`config.mk`:
```
export PLATFORM = ihp-sg13g2
export DESIGN_NAME = saw_note_sequencer_flat
export DESIGN_NICKNAME = d
export VERILOG_FILES = /design/src/rtl/saw_note_sequencer_pkg.sv /design/src/rtl/saw_note_sequencer_if.sv /design/src/rtl/saw_note_sequencer_tick_prescaler.sv /design/src/rtl/saw_note_sequencer.sv /design/src/flat_wrapper.sv
export SDC_FILE = /design/constraint.sdc
export NUM_CORES = 1
export LEC_CHECK = 0
export BUFFER_PORTS_ARGS = -buffer_cell sg13g2_buf_1
export CORE_MARGIN = 25
export CORE_UTILIZATION = 56
export CTS_BUF_LIST = sg13g2_buf_2
export CTS_CLUSTER_SIZE = 7
export DETAILED_ROUTE_END_ITERATION = 6
export PLACE_DENSITY = 0.75
export REMOVE_ABC_BUFFERS = 1
export SLEW_MARGIN = 20
export SYNTH_ARGS = -nofsm -noshare
export SYNTH_HDL_FRONTEND = slang
export SYNTH_SLANG_ARGS = --single-unit
```
`constraint.sdc`:
```
create_clock -name sysclk -period 4.05 [get_ports sysclk]
set_clock_uncertainty 0.1 [all_clocks]
set_input_delay 0.81 -clock sysclk [delete_from_list [all_inputs] [get_ports sysclk]]
set_output_delay 0.81 -clock sysclk [all_outputs]
set_load 0.05 [all_outputs]
```
`src/rtl/saw_note_sequencer_pkg.sv`:
```
// saw_note_sequencer_pkg
// Shared definitions for the sawtooth note sequencer:
//   state_e    - sequencer FSM state encoding
//   SCALE_W    - width of the generator Scale value
//   REST_SCALE - scale value meaning "silent entry"
//   END_DUR    - duration value marking end of program
package saw_note_sequencer_pkg;
  localparam int SCALE_W = 6;
  localparam logic [SCALE_W-1:0] REST_SCALE = '0;
  localparam int END_DUR = 0;

  typedef enum logic [2:0] {
    ST_IDLE = 3'd0,
    ST_LOAD = 3'd1,
    ST_PLAY = 3'd2,
    ST_GAP  = 3'd3,
    ST_DONE = 3'd4
  } state_e;
endpackage

```
`src/rtl/saw_note_sequencer_if.sv`:
```
// saw_note_sequencer_if
// Control/table-load bus and generator-facing outputs of the sequencer.
//   start, stop, loop_en        - playback control from UI logic
//   wr_en, wr_addr, wr_scale,
//   wr_dur                      - table write port
//   scale_out, wave_en          - drive the sawtooth generator
//   step_idx, busy, done        - playback status
// master: control side (drives commands, reads status)
// slave : sequencer side
interface saw_note_sequencer_if #(
  parameter int AW    = 3,
  parameter int DUR_W = 8
);
  import saw_note_sequencer_pkg::*;

  logic                start;
  logic                stop;
  logic                loop_en;
  logic                wr_en;
  logic [AW-1:0]       wr_addr;
  logic [SCALE_W-1:0]  wr_scale;
  logic [DUR_W-1:0]    wr_dur;
  logic [SCALE_W-1:0]  scale_out;
  logic                wave_en;
  logic [AW-1:0]       step_idx;
  logic                busy;
  logic                done;

  modport master (
    output start, stop, loop_en, wr_en, wr_addr, wr_scale, wr_dur,
    input  scale_out, wave_en, step_idx, busy, done
  );

  modport slave (
    input  start, stop, loop_en, wr_en, wr_addr, wr_scale, wr_dur,
    output scale_out, wave_en, step_idx, busy, done
  );
endinterface

```
`src/rtl/saw_note_sequencer_tick_prescaler.sv`:
```
// saw_note_sequencer_tick_prescaler
// Free-running divider that counts enabled cycles 0..DIV-1 and raises
// tick_o (combinationally, from the registered count) on the cycle the
// count equals DIV-1. With DIV=1 every enabled cycle is a tick.
//   clk_i, rst_i - clock, asynchronous active-high reset
//   clr_i        - synchronous clear of the count (has priority over en_i)
//   en_i         - count enable
//   tick_o       - one-cycle tick
module saw_note_sequencer_tick_prescaler #(
  parameter int DIV = 4
) (
  input  logic clk_i,
  input  logic rst_i,
  input  logic clr_i,
  input  logic en_i,
  output logic tick_o
);
  localparam int CW = (DIV > 1) ? $clog2(DIV) : 1;
  localparam logic [CW-1:0] LAST = CW'(DIV - 1);

  logic [CW-1:0] cnt_q, cnt_d;

  assign tick_o = en_i && (cnt_q == LAST);

  always_comb begin
    cnt_d = cnt_q;
    if (clr_i) begin
      cnt_d = '0;
    end else if (en_i) begin
      cnt_d = tick_o ? '0 : cnt_q + CW'(1);
    end
  end

  always_ff @(posedge clk_i or posedge rst_i) begin
    if (rst_i) begin
      cnt_q <= '0;
    end else begin
      cnt_q <= cnt_d;
    end
  end
endmodule

```
`src/rtl/saw_note_sequencer.sv`:
```
// saw_note_sequencer
// Plays a table of (scale, duration) entries on the sawtooth generator.
// Each non-marker entry plays for dur*TICK_DIV cycles, followed by GAP_CYC
// silent cycles. A dur of 0 ends the program; reaching the last table
// entry also ends it. loop_en, sampled at end of program, restarts at 0.
//   sysclk - clock
//   reset  - asynchronous active-high reset (clears table and outputs)
//   bus    - control/table port and registered generator outputs
module saw_note_sequencer
  import saw_note_sequencer_pkg::*;
#(
  parameter int DEPTH    = 8,
  parameter int TICK_DIV = 1024,
  parameter int DUR_W    = 8,
  parameter int GAP_CYC  = 16
) (
  input  logic               sysclk,
  input  logic               reset,
  saw_note_sequencer_if.slave bus
);
  localparam int AW       = $clog2(DEPTH);
  localparam int GW       = (GAP_CYC > 1) ? $clog2(GAP_CYC) : 1;
  localparam int GAP_LAST = (GAP_CYC > 0) ? GAP_CYC - 1 : 0;
  localparam logic [AW-1:0] LAST_IDX = AW'(DEPTH - 1);

  logic [SCALE_W-1:0] tbl_scale_q [DEPTH];
  logic [DUR_W-1:0]   tbl_dur_q   [DEPTH];

  state_e             state_q, state_d;
  logic [AW-1:0]      idx_q, idx_d;
  logic [SCALE_W-1:0] scale_q, scale_d;
  logic [DUR_W-1:0]   rem_q, rem_d;
  logic [GW-1:0]      gap_q, gap_d;
  logic [SCALE_W-1:0] scale_out_q, scale_out_d;
  logic [AW-1:0]      step_idx_q, step_idx_d;
  logic               wave_en_q, wave_en_d;
  logic               busy_q, busy_d;
  logic               done_q, done_d;

  logic [SCALE_W-1:0] rd_scale;
  logic [DUR_W-1:0]   rd_dur;
  logic               dur_tick, gap_tick;
  logic               adv, eop;

  assign rd_scale = tbl_scale_q[idx_q];
  assign rd_dur   = tbl_dur_q[idx_q];

  // Table: writable in every state; the playing entry is latched at LOAD,
  // so rewriting it only shows up at its next LOAD.
  always_ff @(posedge sysclk or posedge reset) begin
    if (reset) begin
      for (int i = 0; i < DEPTH; i++) begin
        tbl_scale_q[i] <= '0;
        tbl_dur_q[i]   <= '0;
      end
    end else if (bus.wr_en) begin
      tbl_scale_q[bus.wr_addr] <= bus.wr_scale;
      tbl_dur_q[bus.wr_addr]   <= bus.wr_dur;
    end
  end

  saw_note_sequencer_tick_prescaler #(.DIV(TICK_DIV)) u_dur_presc (
    .clk_i  (sysclk),
    .rst_i  (reset),
    .clr_i  (state_q == ST_LOAD),
    .en_i   (state_q == ST_PLAY),
    .tick_o (dur_tick)
  );

  saw_note_sequencer_tick_prescaler #(.DIV(1)) u_gap_presc (
    .clk_i  (sysclk),
    .rst_i  (reset),
    .clr_i  (1'b0),
    .en_i   (state_q == ST_GAP),
    .tick_o (gap_tick)
  );

  always_comb begin
    state_d = state_q;
    idx_d   = idx_q;
    scale_d = scale_q;
    rem_d   = rem_q;
    gap_d   = gap_q;
    adv     = 1'b0;
    eop     = 1'b0;

    case (state_q)
      ST_IDLE: begin
        if (bus.start && !bus.stop) begin
          state_d = ST_LOAD;
          idx_d   = '0;
        end
      end
      ST_LOAD: begin
        if (rd_dur == DUR_W'(END_DUR)) begin
          // An empty program never loops, otherwise loop_en decides.
          if (idx_q == '0) state_d = ST_DONE;
          else             eop = 1'b1;
        end else begin
          scale_d = rd_scale;
          rem_d   = rd_dur;
          state_d = ST_PLAY;
        end
      end
      ST_PLAY: begin
        if (dur_tick) begin
          rem_d = rem_q - DUR_W'(1);
          if (rem_q == DUR_W'(1)) begin
            if (GAP_CYC == 0) begin
              adv = 1'b1;
            end else begin
              state_d = ST_GAP;
              gap_d   = GW'(GAP_LAST);
            end
          end
        end
      end
      ST_GAP: begin
        if (gap_tick) begin
          if (gap_q == '0) adv = 1'b1;
          else             gap_d = gap_q - GW'(1);
        end
      end
      ST_DONE: state_d = ST_IDLE;
      default: state_d = ST_IDLE;
    endcase

    // Advancing past the last entry ends the program without reading a marker.
    if (adv) begin
      if (idx_q == LAST_IDX) begin
        eop = 1'b1;
      end else begin
        idx_d   = idx_q + AW'(1);
        state_d = ST_LOAD;
      end
    end

    if (eop) begin
      if (bus.loop_en) begin
        idx_d   = '0;
        state_d = ST_LOAD;
      end else begin
        state_d = ST_DONE;
      end
    end

    if (bus.stop && (state_q != ST_IDLE)) state_d = ST_IDLE;

    // Outputs are registered, so they are derived from the next state.
    scale_out_d = scale_out_q;
    step_idx_d  = step_idx_q;
    wave_en_d   = 1'b0;
    busy_d      = 1'b1;
    done_d      = 1'b0;
    case (state_d)
      ST_IDLE: begin
        scale_out_d = '0;
        step_idx_d  = '0;
        busy_d      = 1'b0;
      end
      ST_LOAD: step_idx_d = idx_d;
      ST_PLAY: begin
        scale_out_d = scale_d;
        wave_en_d   = (scale_d != REST_SCALE);
      end
      ST_DONE: done_d = 1'b1;
      default: ;
    endcase
  end

  always_ff @(posedge sysclk or posedge reset) begin
    if (reset) begin
      state_q     <= ST_IDLE;
      idx_q       <= '0;
      scale_q     <= '0;
      rem_q       <= '0;
      gap_q       <= '0;
      scale_out_q <= '0;
      step_idx_q  <= '0;
      wave_en_q   <= 1'b0;
      busy_q      <= 1'b0;
      done_q      <= 1'b0;
    end else begin
      state_q     <= state_d;
      idx_q       <= idx_d;
      scale_q     <= scale_d;
      rem_q       <= rem_d;
      gap_q       <= gap_d;
      scale_out_q <= scale_out_d;
      step_idx_q  <= step_idx_d;
      wave_en_q   <= wave_en_d;
      busy_q      <= busy_d;
      done_q      <= done_d;
    end
  end

  assign bus.scale_out = scale_out_q;
  assign bus.step_idx  = step_idx_q;
  assign bus.wave_en   = wave_en_q;
  assign bus.busy      = busy_q;
  assign bus.done      = done_q;
endmodule

```
`src/flat_wrapper.sv`:
```
// flat-port wrapper written by rule: the top's interface ports become plain ports
module saw_note_sequencer_flat import saw_note_sequencer_pkg::*;
#(
  parameter int DEPTH    = 8,
  parameter int TICK_DIV = 1024,
  parameter int DUR_W    = 8,
  parameter int GAP_CYC  = 16
)
  (sysclk, reset, bus_start, bus_stop, bus_loop_en, bus_wr_en, bus_wr_addr, bus_wr_scale, bus_wr_dur, bus_scale_out, bus_wave_en, bus_step_idx, bus_busy, bus_done);
  saw_note_sequencer_if #(.AW(3), .DUR_W(DUR_W)) bus_i ();
  input  logic sysclk;
  input  logic reset;
  input wire logic [$bits(bus_i.start)-1:0] bus_start;
  input wire logic [$bits(bus_i.stop)-1:0] bus_stop;
  input wire logic [$bits(bus_i.loop_en)-1:0] bus_loop_en;
  input wire logic [$bits(bus_i.wr_en)-1:0] bus_wr_en;
  input wire logic [$bits(bus_i.wr_addr)-1:0] bus_wr_addr;
  input wire logic [$bits(bus_i.wr_scale)-1:0] bus_wr_scale;
  input wire logic [$bits(bus_i.wr_dur)-1:0] bus_wr_dur;
  output wire logic [$bits(bus_i.scale_out)-1:0] bus_scale_out;
  output wire logic [$bits(bus_i.wave_en)-1:0] bus_wave_en;
  output wire logic [$bits(bus_i.step_idx)-1:0] bus_step_idx;
  output wire logic [$bits(bus_i.busy)-1:0] bus_busy;
  output wire logic [$bits(bus_i.done)-1:0] bus_done;
  assign bus_i.start = bus_start;
  assign bus_i.stop = bus_stop;
  assign bus_i.loop_en = bus_loop_en;
  assign bus_i.wr_en = bus_wr_en;
  assign bus_i.wr_addr = bus_wr_addr;
  assign bus_i.wr_scale = bus_wr_scale;
  assign bus_i.wr_dur = bus_wr_dur;
  assign bus_scale_out = bus_i.scale_out;
  assign bus_wave_en = bus_i.wave_en;
  assign bus_step_idx = bus_i.step_idx;
  assign bus_busy = bus_i.busy;
  assign bus_done = bus_i.done;
  saw_note_sequencer #(.DEPTH(DEPTH), .TICK_DIV(TICK_DIV), .DUR_W(DUR_W), .GAP_CYC(GAP_CYC)) u_core (.sysclk(sysclk), .reset(reset), .bus(bus_i));
endmodule
```
==> run metrics, run 1 <==
status=finished, violations left; failing checks=fanout limit; multiplexer fraction of the synthesized cell area=24.5%; worst setup slack for register-to-register paths=1340 ps; endpoint of the worst register-to-register path=u_core.bus.step_idx[2]; maximum vdd drop=3920 uV; Max Slew Vio Count=0; measured slew at the worst slew-check pin=681 ps; Syn Inst Count=596; Hold EP=u_core.u_gap_presc.cnt_q; number of clock buffers inserted by TritonCTS=slightly below 50; final count of negative-setup-slack endpoints=0; count of fill cells added during filler insertion=1197; logic depth of the worst register-to-register path=12; number of I/O port buffers=34; vias after detailed routing=~4800; data arrival time of the worst path=slightly below 3000 ps; slowest stage cell on the critical path=mux4_1; Antenna Nets Post-Route=0; share of the synthesized area in compound gates (AO/OA/AOI/OAI)=under 10%; post-cts repair resize count=0; area fraction in and, or, nand and nor cells after synthesis=8.62%; largest family of logic cells by synthesized area=multiplexers; setup fix buffers added after clock tree synthesis=0; die height=208 um; overall fraction of global-route tracks in use=between 6 and 7%; final critical path time including I/O delays and setup=approximately 2700 ps; placeable core region=24400 um2; post-synthesis sequential element count=158; count of different cell masters after synthesis=39; effective utilization at floorplan=57.3%; vias in the first global route=5347; cell row count=slightly above 40; number of hold buffers added after CTS=0; tightest hold margin=192 ps; Routed Wire Length=22.0 mm; remaining global-route overflow=0; detailed-routing iteration count for the pre-antenna-repair pass=4; hold_sp=u_core.u_gap_presc.cnt_q; Clk pin slew, worst setup/hold paths=roughly 60 ps; number of top-level pins=35; TritonCTS sink count=158; placed instance count=~640; fraction of synthesized cell area in xor and xnor cells=less than 1%; most common flop cell mapped by yosys=dfrbpq_1; max-capacitance violation count=0; maximum number of pins on one net before global-route repair=17; clock tree from TritonCTS=built; hpwl dp=16.2 mm; final total negative setup slack=0 ps; setup repair after global routing missed its margin=false; Crit path largest cell delay=290 ps; diode insertion count for antenna repair=0; max layer used=Metal4; number of tap cells inserted=0; DRC viols=0; Max Fclk=around 370 MHz; DR vias/cell=6.96; wire length on Metal3=10.5 mm; sequential cell area fraction in the yosys report=55.4%; number of levels the H-tree was split into=5; length of routed wiring on Metal2=10.9 mm; final cell count without fillers=686; total count of hold-check failures in the final report=0; number of antenna violations at the first check in global routing=0; average cell area after synthesis=around 23 um2; proportion of layout cells with a drive suffix above 1=a little under a tenth; post-place instance area=14000 um2; leakage power figure=709 nW; Skew-Pair Late Insertion Delay=430 ps; number of max-fanout violations in the final report=1; number of warnings issued by yosys=1; global-route wire length before repair=35.1 mm; Critical Path Fanout Max=6; final net count=approximately 710; average wire per standard cell=32.1 um; total die area=43300 um2; most repeated library cell on the critical path=buf_1; max-slew headroom at the worst pin=approximately 73%; critical path required time=4260 ps; power per unit of standard cell area=a little under 300 nW/um2; post-synthesis instance area=~14000 um2; period utilization=67.0%; startpoint class of the critical path=register; HP Class=register to register; instance count along the most critical hold path=1; Longest Clk Path Bufs=3; WS Path Type=register to register; clock root buffer master=buf_2; horizontal extent of the die=208 um; routed length on Metal4=530 um; number of design-rule violations left by the first detailed-router iteration=approximately 240; global placement routability congestion=0.487; relative area change from synthesis to final layout=3.08%; Worst R2R Start=u_core.idx_q[2]; CP Cell Sequence=buf_1 -> buf_1 -> buf_1 -> mux4_1 -> mux2_1 -> nor4_2 -> nand2_2 -> nor4_2 -> or2_2 -> nand3_1 -> nor4_1 -> a21o_1; finished layout cell area=14400 um2; Worst setup EP type=register
-- cell families after synthesis --
group,after synthesis
flip-flops,158
XOR/XNOR,9
multiplexers,160
buffers and inverters,71
AO/OA/AOI/OAI,67
AND/OR/NAND/NOR,131
-- worst max-delay path, delay by kind of cell, from the launching register on --
| family | cells | cell delay [ps] |
|---|---|---|
| compound gates | 1 | 120 |
| simple gates | 6 | 1070 |
| flops | 1 | 240 |
| buf+inv | 3 | 630 |
| mux | 2 | 440 |
-- flip-flops by register name (all words and copies together), names as in the netlist --
name,flops
u_core.tbl_dur_q,64
u_core.tbl_scale_q,48
u_core.u_dur_presc.cnt_q,10
u_core.rem_q,8
u_core.bus.scale_out,6
u_core.scale_q,6
u_core.gap_q,4
u_core.bus.step_idx,3
u_core.idx_q,3
u_core.state_q,2
u_core.bus.busy,1
u_core.bus.done,1
u_core.bus.wave_en,1
u_core.u_gap_presc.cnt_q,1
-- report_power, final --
group	total, mW	internal (mW)	switching (mW)
clock	0.594	0.240	0.354
combinational	0.905	0.467	0.438
sequential	2.75	2.59	0.151
total	4.24	3.30	0.944
-- cells in the final DEF (no fill, tap or decap) --
| cell | n |
|---|---|
| inv_1 | 18 |
| mux4_1 | 26 |
| inv_2 | 1 |
| nor2_1 | 28 |
| nand2_1 | 21 |
| nor2b_1 | 3 |
| or3_2 | 1 |
| and3_1 | 3 |
| nor3_2 | 1 |
| a22oi_1 | 6 |
| buf_2 | 49 |
| xnor2_1 | 2 |
| nand3_1 | 9 |
| mux2_1 | 130 |
| o21ai_1 | 30 |
| mux2_2 | 4 |
| nor4_1 | 4 |
| a21oi_1 | 15 |
| or2_1 | 9 |
| and4_1 | 1 |
| xor2_1 | 7 |
| buf_1 | 93 |
| a21oi_2 | 2 |
| nand3b_1 | 3 |
| or2_2 | 2 |
| a21o_1 | 14 |
| nand2b_1 | 7 |
| and2_2 | 1 |
| nor3_1 | 10 |
| dfrbpq_1 | 158 |
| nand4_1 | 6 |
| nand2_2 | 1 |
| or3_1 | 1 |
| or4_1 | 2 |
| nor4_2 | 2 |
| and2_1 | 16 |
-- cells in the mapped netlist, drive strengths merged, types with 7 or more instances --
library cell  instances  area, um2
inv                  17       94.3
nand2                22        163
nand3                 9       81.6
mux2                134       2440
mux4                 26        991
or2                  11        103
nor3                 11        107
buf                  54        700
dfrbpq              158       7740
nor2                 28        203
and2                 17        156
xor2                  7        102
nand2b                7       63.5
a21o                 14        178
o21ai                30        272
a21oi                17        165
-- layout make-up --
class	instances	area [um2]	share of cell area [%]
clock buffer	49	445	3.08
clock inverter	2	10.9	0.0755
inverter	17	94.3	0.655
multi-input combinational	367	5450	37.8
sequential	158	7740	53.7
timing repair buffer	93	675	4.68
-- how the worst max path moves through the flow --
stage | start | endpoint | cells past startpoint
detailed placement | u_core.idx_q[2] | u_core.bus.step_idx[2] | 12
finish | u_core.idx_q[2] | u_core.bus.step_idx[2] | 12
global route | u_core.idx_q[2] | u_core.bus.step_idx[2] | 12
CTS | u_core.idx_q[2] | u_core.bus.step_idx[2] | 12
global placement | u_core.idx_q[2] | u_core.bus.scale_out[2] | 11
floorplan | reset | u_core.bus.busy | 1
-- stage by stage --
stage	utilization (%)	worst slack [ps]	power (mW)
6_report	59.1	1340	4.24
5_1_grt	59.1	1150	4.43
4_1_cts	59.1	1360	4.25
3_5_place_dp	57.2	1390	3.68
3_3_place_gp	57.2	1530	3.65
2_1_floorplan	-	243	3.47
-- per-layer routing --
metal	track usage [%]	vias to the layer above
Metal5	0	-
Metal4	0.236	0
Metal2	16.1	2253
Metal3	11.9	80
Metal1	-	2440
(Power assumes the default switching activity.)
==> inputs of run 2 (changes only) <==
--- a/config.mk
+++ b/config.mk
@@ -5,13 +5,14 @@
 export SDC_FILE = /design/constraint.sdc
 export NUM_CORES = 1
 export LEC_CHECK = 0
+export ABC_AREA = 1
 export BUFFER_PORTS_ARGS = -buffer_cell sg13g2_buf_1
 export CORE_MARGIN = 25
 export CORE_UTILIZATION = 56
 export CTS_BUF_LIST = sg13g2_buf_2
 export CTS_CLUSTER_SIZE = 7
 export DETAILED_ROUTE_END_ITERATION = 6
-export PLACE_DENSITY = 0.75
+export PLACE_DENSITY = 0.78
 export REMOVE_ABC_BUFFERS = 1
 export SLEW_MARGIN = 20
 export SYNTH_ARGS = -nofsm -noshare
==> constraint.sdc (replaced) <==
create_clock -name sysclk -period 2.4 [get_ports sysclk]
set_clock_uncertainty 0.1 [all_clocks]
set_input_delay 0.48 -clock sysclk [delete_from_list [all_inputs] [get_ports sysclk]]
set_output_delay 0.48 -clock sysclk [all_outputs]
set_load 0.05 [all_outputs]
==> run metrics, run 2 <==
critical path required time=2630 ps (was 4260 ps); most area-hungry cell type in the Yosys netlist=dfrbpq_1 (unchanged); horizontal extent of the die=205 um (was 208 um); Largest regs=u_core.tbl_dur_q: 64 flops, u_core.tbl_scale_q: 48 flops, u_core.u_dur_presc.cnt_q: 10 flops (unchanged); final critical path time including I/O delays and setup=2180 ps (was 2710 ps); number of antenna violations at the first check in global routing=0 (unchanged); setup slack after layout=218 ps (was 1340 ps); effective utilization at floorplan=57.7% (was 57.3%); power per unit of standard cell area=476 nW/um2 (was 295 nW/um2); total die area=42000 um2 (was 43300 um2); vias after detailed routing=6042 (was 4773); switching share of power=24.5% (was 22.2%); remaining global-route overflow=0 (unchanged); final net count=983 (was 709); DR vias/cell=6.29 (was 6.96); Syn Inst Count=832 (was 596); vias in the first global route=6281 (was 5347); relative area change from synthesis to final layout=7.31% (was 3.08%); maximum vdd drop=9300 uV (was 3920 uV); area share of the largest cell type after synthesis=57.6% (was 55.4%); period utilization=90.9% (was 67.0%); sequential cell area fraction in the yosys report=57.6% (was 55.4%); average cell area after synthesis=16.2 um2 (was 23.5 um2); most used cells in the layout excluding fill and tap cells=nand2_1, dfrbpq_1, o21ai_1, buf_1, inv_1 (was dfrbpq_1, mux2_1, buf_1, buf_2, o21ai_1); top area cells in the synthesized netlist=dfrbpq_1, nand2_1, o21ai_1, nor2_1, a21oi_1 (was dfrbpq_1, mux2_1, mux4_1, buf_16, o21ai_1); startpoint class of the critical path=register (unchanged); largest reg by FF count=u_core.tbl_dur_q (unchanged); Critical Path Fanout Max=8 (was 6); data arrival time of the worst path=2410 ps (was 2920 ps); power spent charging and discharging nets=1.68 mW (was 0.944 mW); Worst setup EP type=register (unchanged); max FFs per register=64 (unchanged); proportion of layout cells with a drive suffix above 1=8.96% (was 9.33%); number of hold buffers added after CTS=0 (unchanged); total count of hold-check failures in the final report=0 (unchanged); max-slew headroom at the worst pin=85.9% (was 72.8%); number of warnings issued by yosys=1 (unchanged); Skew-Pair Late Insertion Delay=450 ps (was 430 ps); detailed-routing iteration count for the pre-antenna-repair pass=4 (unchanged); part of the total power dissipated in combinational logic=19.3% (was 21.3%); worst setup path startpoint=u_core.idx_q[1] (was u_core.idx_q[2]); WS Path Type=register to register (unchanged); number of design-rule violations left by the first detailed-router iteration=267 (was 244); Max Fclk=458 MHz (was 369 MHz); dominant cell by count in the synthesized netlist=nand2_1 (was dfrbpq_1); leakage power figure=620 nW (was 709 nW); placeable core region=23300 um2 (was 24400 um2); Clk network pwr share=14.8% (was 14.0%); Worst R2R Start=u_core.idx_q[1] (was u_core.idx_q[2]); final total negative setup slack=0 ps (unchanged); P_int=5.18 mW (was 3.30 mW); maximum number of pins on one net before global-route repair=17 (unchanged); global placement routability congestion=0.501 (was 0.487); Max Slew Vio Count=0 (unchanged); count of different cell masters after synthesis=30 (was 39); most common flop cell mapped by yosys=dfrbpq_1 (unchanged); failing checks=fanout limit (unchanged); Longest Clk Path Bufs=3 (unchanged); max-capacitance violation count=0 (unchanged); clock root buffer master=buf_2 (unchanged); clock tree from TritonCTS=built (unchanged); number of I/O port buffers=34 (unchanged); number of top-level pins=35 (unchanged); TritonCTS sink count=158 (unchanged); cell row count=40 (was 41); final count of negative-setup-slack endpoints=0 (unchanged); Antenna Nets Post-Route=0 (unchanged); number of tap cells inserted=0 (unchanged); post-synthesis instance area=13400 um2 (was 14000 um2); number of max-fanout violations in the final report=1 (unchanged); measured slew at the worst slew-check pin=355 ps (was 681 ps); status=finished, violations left (unchanged); worst setup slack for register-to-register paths=220 ps (was 1340 ps); most common cell after layout, fill and taps aside=nand2_1 (was dfrbpq_1); average wire per standard cell=25.4 um (was 32.1 um); post-synthesis sequential element count=158 (unchanged); logic depth of the worst register-to-register path=16 (was 12); number of clock buffers inserted by TritonCTS=49 (unchanged); Placement Setup Slack=146 ps (was 1390 ps); overall fraction of global-route tracks in use=7.92% (was 6.96%); hpwl dp=18.3 mm (was 16.2 mm); critical path endpoint=u_core.bus.wave_en (was u_core.bus.step_idx[2]); commonest cells in the netlist=nand2_1, dfrbpq_1, o21ai_1, nor2_1, inv_1 (was dfrbpq_1, mux2_1, buf_1, o21ai_1, nor2_1); diode insertion count for antenna repair=0 (unchanged); sequential fraction of design power=65.9% (was 64.7%); DRC viols=0 (unchanged); setup repair after global routing missed its margin=false (unchanged); global-route wire length before repair=39.4 mm (was 35.1 mm); Clk pin slew, worst setup/hold paths=60 ps (about the same); endpoint of the worst register-to-register path=u_core.bus.wave_en (was u_core.bus.step_idx[2]); die height=205 um (was 208 um); HP Class=primary input to register (was register to register); hold_sp=bus_loop_en (was u_core.u_gap_presc.cnt_q); number of levels the H-tree was split into=5 (unchanged); Routed Wire Length=24.4 mm (was 22.0 mm)
## run 2: worst min-delay path by stage
| stage | to | cells after the start | slack (ps) |
|---|---|---|---|
| after floorplan | u_core.tbl_dur_q[10] | 2 | 170 |
| after global placement | u_core.tbl_dur_q[10] | 2 | 180 |
| after detailed placement | u_core.tbl_dur_q[21] | 2 | 180 |
| after CTS | u_core.idx_q[2] | 2 | 140 |
| after global routing | u_core.idx_q[2] | 2 | 100 |
| final | u_core.idx_q[2] | 2 | 170 |
## run 2: repair_timing
action                                  4_1_cts  5_1_grt
gates resized for setup                       0        1
setup buffers                                 0        3
hold endpoints to repair                      0        0
endpoints found under the setup margin        0       10
## run 2: metrics by stage
step           hold slack, ps  power, mW  instances  area (um2)  util (%)
4_1_cts                   141       6.86        957       14400      61.8
3_5_place_dp              180       5.89        906       13900      59.9
5_1_grt                   101       7.17        960       14400      61.9
6_report                  171       6.86        960       14400      61.9
2_1_floorplan             166       5.49        792       13100         -
3_3_place_gp              176       5.85        906       13900      59.9
## run 2: layout make-up
class / count / area [um2]
timing repair buffer: 117 / 896
inverter: 63 / 377
clock buffer: 49 / 445
clock inverter: 2 / 10.9
fill: 1216 / 8870
sequential: 158 / 7740
multi-input combinational: 571 / 4960
## run 2: worst max-delay path, cell delays in order (launching register included)
cell and delay, ps:
dfrbpq_1 290, buf_1 170, inv_1 90, nand2_1 120, nor2b_1 80, a21oi_1 100, nand2_1 70, nand2_1 50
nand2_1 70, nor2_2 70, nand2_1 70, nand2_1 130, buf_1 200, mux2_1 220, nor2_1 80, nand3_1 80
and2_1 80
## run 2: layer usage
metal	part of all wire, %	vias up	wire length, um	track usage (%)
Metal1	-	3129	-	-
Metal2	50	2805	12300	18.5
Metal3	47	108	11500	13.6
Metal4	2.5	0	612	0.0840
Metal5	0	-	0	0
## run 2: cell families after synthesis
family | after synthesis | synth area share (%)
muxes | 8 | 1.08
AOI/OAI and AO/OA | 193 | 13.8
and+or+nand+nor | 370 | 22.0
DFF | 158 | 57.6
buffers and inverters | 103 | 5.56
## run 2: power by group through the flow
stage	clock [mW]	sequential (mW)	combinational (mW)
2_1_floorplan	0	4.61	0.885
3_3_place_gp	0	4.57	1.28
3_5_place_dp	0	4.57	1.32
4_1_cts	1.02	4.52	1.32
5_1_grt	1.13	4.55	1.49
6_report	1.02	4.52	1.32
==> inputs of run 3 (changes only) <==
--- a/config.mk
+++ b/config.mk
@@ -12,9 +12,11 @@
 export CTS_BUF_LIST = sg13g2_buf_2
 export CTS_CLUSTER_SIZE = 7
 export DETAILED_ROUTE_END_ITERATION = 6
-export PLACE_DENSITY = 0.78
+export HOLD_SLACK_MARGIN = 0.06
+export PLACE_DENSITY = 0.75
 export REMOVE_ABC_BUFFERS = 1
 export SLEW_MARGIN = 20
 export SYNTH_ARGS = -nofsm -noshare
 export SYNTH_HDL_FRONTEND = slang
+export SYNTH_HIERARCHICAL = 1
 export SYNTH_SLANG_ARGS = --single-unit
==> constraint.sdc (replaced) <==
create_clock -name sysclk -period 2.6 [get_ports sysclk]
set_clock_uncertainty 0.1 [all_clocks]
set_input_delay 0.52 -clock sysclk [delete_from_list [all_inputs] [get_ports sysclk]]
set_output_delay 0.52 -clock sysclk [all_outputs]
set_load 0.05 [all_outputs]
==> run metrics, run 3 <==
status=finished, violations left (unchanged); failing checks=fanout limit (unchanged); Longest Clk Path Bufs=3 (unchanged); routed length on Metal4=663 um (was 612 um); length of routed wiring on Metal2=12.4 mm (was 12.3 mm); most repeated library cell on the critical path=nand2_1 (unchanged); leakage power figure=626 nW (was 620 nW); Routed Wire Length=25.1 mm (was 24.4 mm); number of levels the H-tree was split into=5 (unchanged); number of hold buffers added after CTS=0 (unchanged); max FFs per register=64 (unchanged); average cell area after synthesis=16.2 um2 (about the same); WS Path Type=register to register (unchanged); maximum vdd drop=4330 uV (was 9300 uV); max-capacitance violation count=0 (unchanged); global-route wire length before repair=40.5 mm (was 39.4 mm); max-slew headroom at the worst pin=87.6% (was 85.9%); sequential cell area fraction in the yosys report=57.1% (was 57.6%); total count of hold-check failures in the final report=0 (unchanged); number of antenna violations at the first check in global routing=0 (unchanged); DR vias/cell=6.45 (was 6.29); number of I/O port buffers=34 (unchanged); post-cts repair resize count=0 (unchanged); hpwl dp=18.9 mm (was 18.3 mm); number of max-fanout violations in the final report=1 (unchanged); largest reg by FF count=u_core/tbl_dur_q (was u_core.tbl_dur_q); dominant cell by count in the synthesized netlist=nand2_1 (unchanged); dominant delay contributor by cell family on the critical path=simple AND/OR/NAND/NOR gates (unchanged); clock tree from TritonCTS=built (unchanged); count of different cell masters after synthesis=31 (was 30); total die area=42300 um2 (was 42000 um2); final count of negative-setup-slack endpoints=0 (unchanged); diode insertion count for antenna repair=0 (unchanged); Crit path largest cell delay=310 ps (was 290 ps); Max Slew Vio Count=0 (unchanged); Largest regs=u_core/tbl_dur_q: 64 flops, u_core/tbl_scale_q: 48 flops, u_core/u_dur_presc/cnt_q: 10 flops (was u_core.tbl_dur_q: 64 flops, u_core.tbl_scale_q: 48 flops, u_core.u_dur_presc.cnt_q: 10 flops); number of tap cells inserted=0 (unchanged); global placement routability congestion=0.511 (was 0.501); most used cells in the layout excluding fill and tap cells=nand2_1, dfrbpq_1, o21ai_1, buf_1, inv_1 (unchanged); measured slew at the worst slew-check pin=312 ps (was 355 ps); top area cells in the synthesized netlist=dfrbpq_1, nand2_1, o21ai_1, a21oi_1, nor2b_1 (was dfrbpq_1, nand2_1, o21ai_1, nor2_1, a21oi_1); commonest cells in the netlist=nand2_1, dfrbpq_1, o21ai_1, inv_1, nor2_1 (was nand2_1, dfrbpq_1, o21ai_1, nor2_1, inv_1); DRC viols=0 (unchanged); slowest stage cell on the critical path=dfrbpq_1 (unchanged); number of warnings issued by yosys=6 (was 1); final total negative setup slack=0 ps (unchanged); Worst setup EP type=register (unchanged); number of top-level pins=35 (unchanged); placeable core region=23400 um2 (was 23300 um2); HP Class=primary input to register (unchanged); most area-hungry cell type in the Yosys netlist=dfrbpq_1 (unchanged); Critical Path Fanout Max=7 (was 8); data arrival time of the worst path=2530 ps (was 2410 ps); overall fraction of global-route tracks in use=8.08% (was 7.92%); post-synthesis instance area=13600 um2 (was 13400 um2); horizontal extent of the die=206 um (was 205 um); die height=206 um (was 205 um); vias after detailed routing=6181 (was 6042); proportion of layout cells with a drive suffix above 1=9.39% (was 8.96%); final critical path time including I/O delays and setup=2320 ps (was 2180 ps); power per unit of standard cell area=426 nW/um2 (was 476 nW/um2); effective utilization at floorplan=57.9% (was 57.7%); most common flop cell mapped by yosys=dfrbpq_1 (unchanged); average wire per standard cell=26.2 um (was 25.4 um); post-synthesis sequential element count=158 (unchanged); count of fill cells added during filler insertion=1229 (was 1216); Total Power=6.17 mW (was 6.86 mW); clock root buffer master=buf_2 (unchanged); period utilization=89.3% (was 90.9%); relative area change from synthesis to final layout=6.66% (was 7.31%); number of design-rule violations left by the first detailed-router iteration=363 (was 267); CP Cell Sequence=nand2_2 -> buf_1 -> nor2b_1 -> a21oi_1 -> nand2_1 -> nand2_1 -> nand2_1 -> nor2_2 -> nand2_1 -> nand2_1 -> buf_1 -> a21oi_2 -> nand2_2 -> nand3_1 -> nand3_1 -> nand2_1 (was buf_1 -> inv_1 -> nand2_1 -> nor2b_1 -> a21oi_1 -> nand2_1 -> nand2_1 -> nand2_1 -> nor2_2 -> nand2_1 -> nand2_1 -> buf_1 -> mux2_1 -> nor2_1 -> nand3_1 -> and2_1); maximum number of pins on one net before global-route repair=17 (unchanged); most common cell after layout, fill and taps aside=nand2_1 (unchanged); detailed-routing iteration count for the pre-antenna-repair pass=5 (was 4); startpoint class of the critical path=register (unchanged); wire length on Metal3=12.0 mm (was 11.5 mm); Max Fclk=431 MHz (was 458 MHz); vias in the first global route=6392 (was 6281); Skew-Pair Late Insertion Delay=440 ps (was 450 ps); critical path required time=2810 ps (was 2630 ps); count of buffer and inverter cells on the critical path=2 (was 3); cell row count=40 (unchanged); TritonCTS sink count=158 (unchanged); final net count=981 (was 983); Syn Inst Count=835 (was 832); setup fix buffers added after clock tree synthesis=0 (unchanged); setup repair after global routing missed its margin=false (unchanged); remaining global-route overflow=0 (unchanged); Clk pin slew, worst setup/hold paths=60 ps (about the same); number of clock buffers inserted by TritonCTS=49 (unchanged); area share of the largest cell type after synthesis=57.1% (was 57.6%); Antenna Nets Post-Route=0 (unchanged)
-- run 3: cell type report --
cell class	count	area (um2)	share of cell area [%]
Inverter	66	392	2.71
Tie cell	1	7.26	0.0502
Sequential cell	158	7740	53.5
Clock inverter	2	10.9	0.0752
Clock buffer	49	445	3.07
Multi-Input combinational cell	570	5040	34.8
Timing Repair Buffer	112	833	5.76
-- run 3: tightest hold or removal path: cells and delay by family --
| kind | cells | cell delay [ps] |
|---|---|---|
| compound gates | 1 | 40 |
| buf+inv | 1 | 60 |
| simple gates | 1 | 40 |
-- run 3: per-layer routing --
metal	part of all wire (%)	global-route usage (%)	vias up
Metal1	-	-	3126
Metal5	0.14	0	-
Metal3	48	14.0	141
Metal2	49	18.8	2907
Metal4	2.6	0	7
-- run 3: cells by family (layout without fill, tap and decap cells) --
group / after synthesis / count (layout) / synth area share, %
other: 1 / 1 / 0.0535
muxes: 10 / 10 / 1.34
buffers and inverters: 106 / 229 / 5.73
DFF: 158 / 158 / 57.1
and+or+nand+nor: 367 / 367 / 22.0
AOI/OAI and AO/OA: 193 / 193 / 13.9
-- run 3: through the flow --
stage          hold WS (ps)  cells  area, um2  utilization [%]  setup WS, ps
5_1_grt                94.4    958      14500             61.7          54.5
2_1_floorplan           161    795      13200                -          -734
4_1_cts                 131    958      14500             61.7           325
3_3_place_gp            168    907      14000             59.8           430
6_report                154    958      14500             61.7           279
3_5_place_dp            179    907      14000             59.8           349
-- run 3: power breakdown --
| group | internal (mW) | switching, mW |
|---|---|---|
| Clock | 0.373 | 0.560 |
| Sequential | 3.97 | 0.200 |
| Combinational | 0.403 | 0.657 |
| Total | 4.75 | 1.42 |
-- run 3: path summary, 6_finish.rpt --
check                                               from                        to  slack, ps  cells after the start
worst min-delay path                     bus_wr_scale[3]     u_core/tbl_scale_q[3]        150                      3
max in group asynchronous                          reset      u_core/tbl_dur_q[30]       1330                      5
min in group asynchronous                          reset  u_core/u_gap_presc/cnt_q        220                      2
worst min register to register  u_core/u_gap_presc/cnt_q  u_core/u_gap_presc/cnt_q        190                      2
worst max register to register           u_core/idx_q[0]   u_core/bus.scale_out[2]        280                     16
worst max-delay path                     u_core/idx_q[0]   u_core/bus.scale_out[2]        280                     16
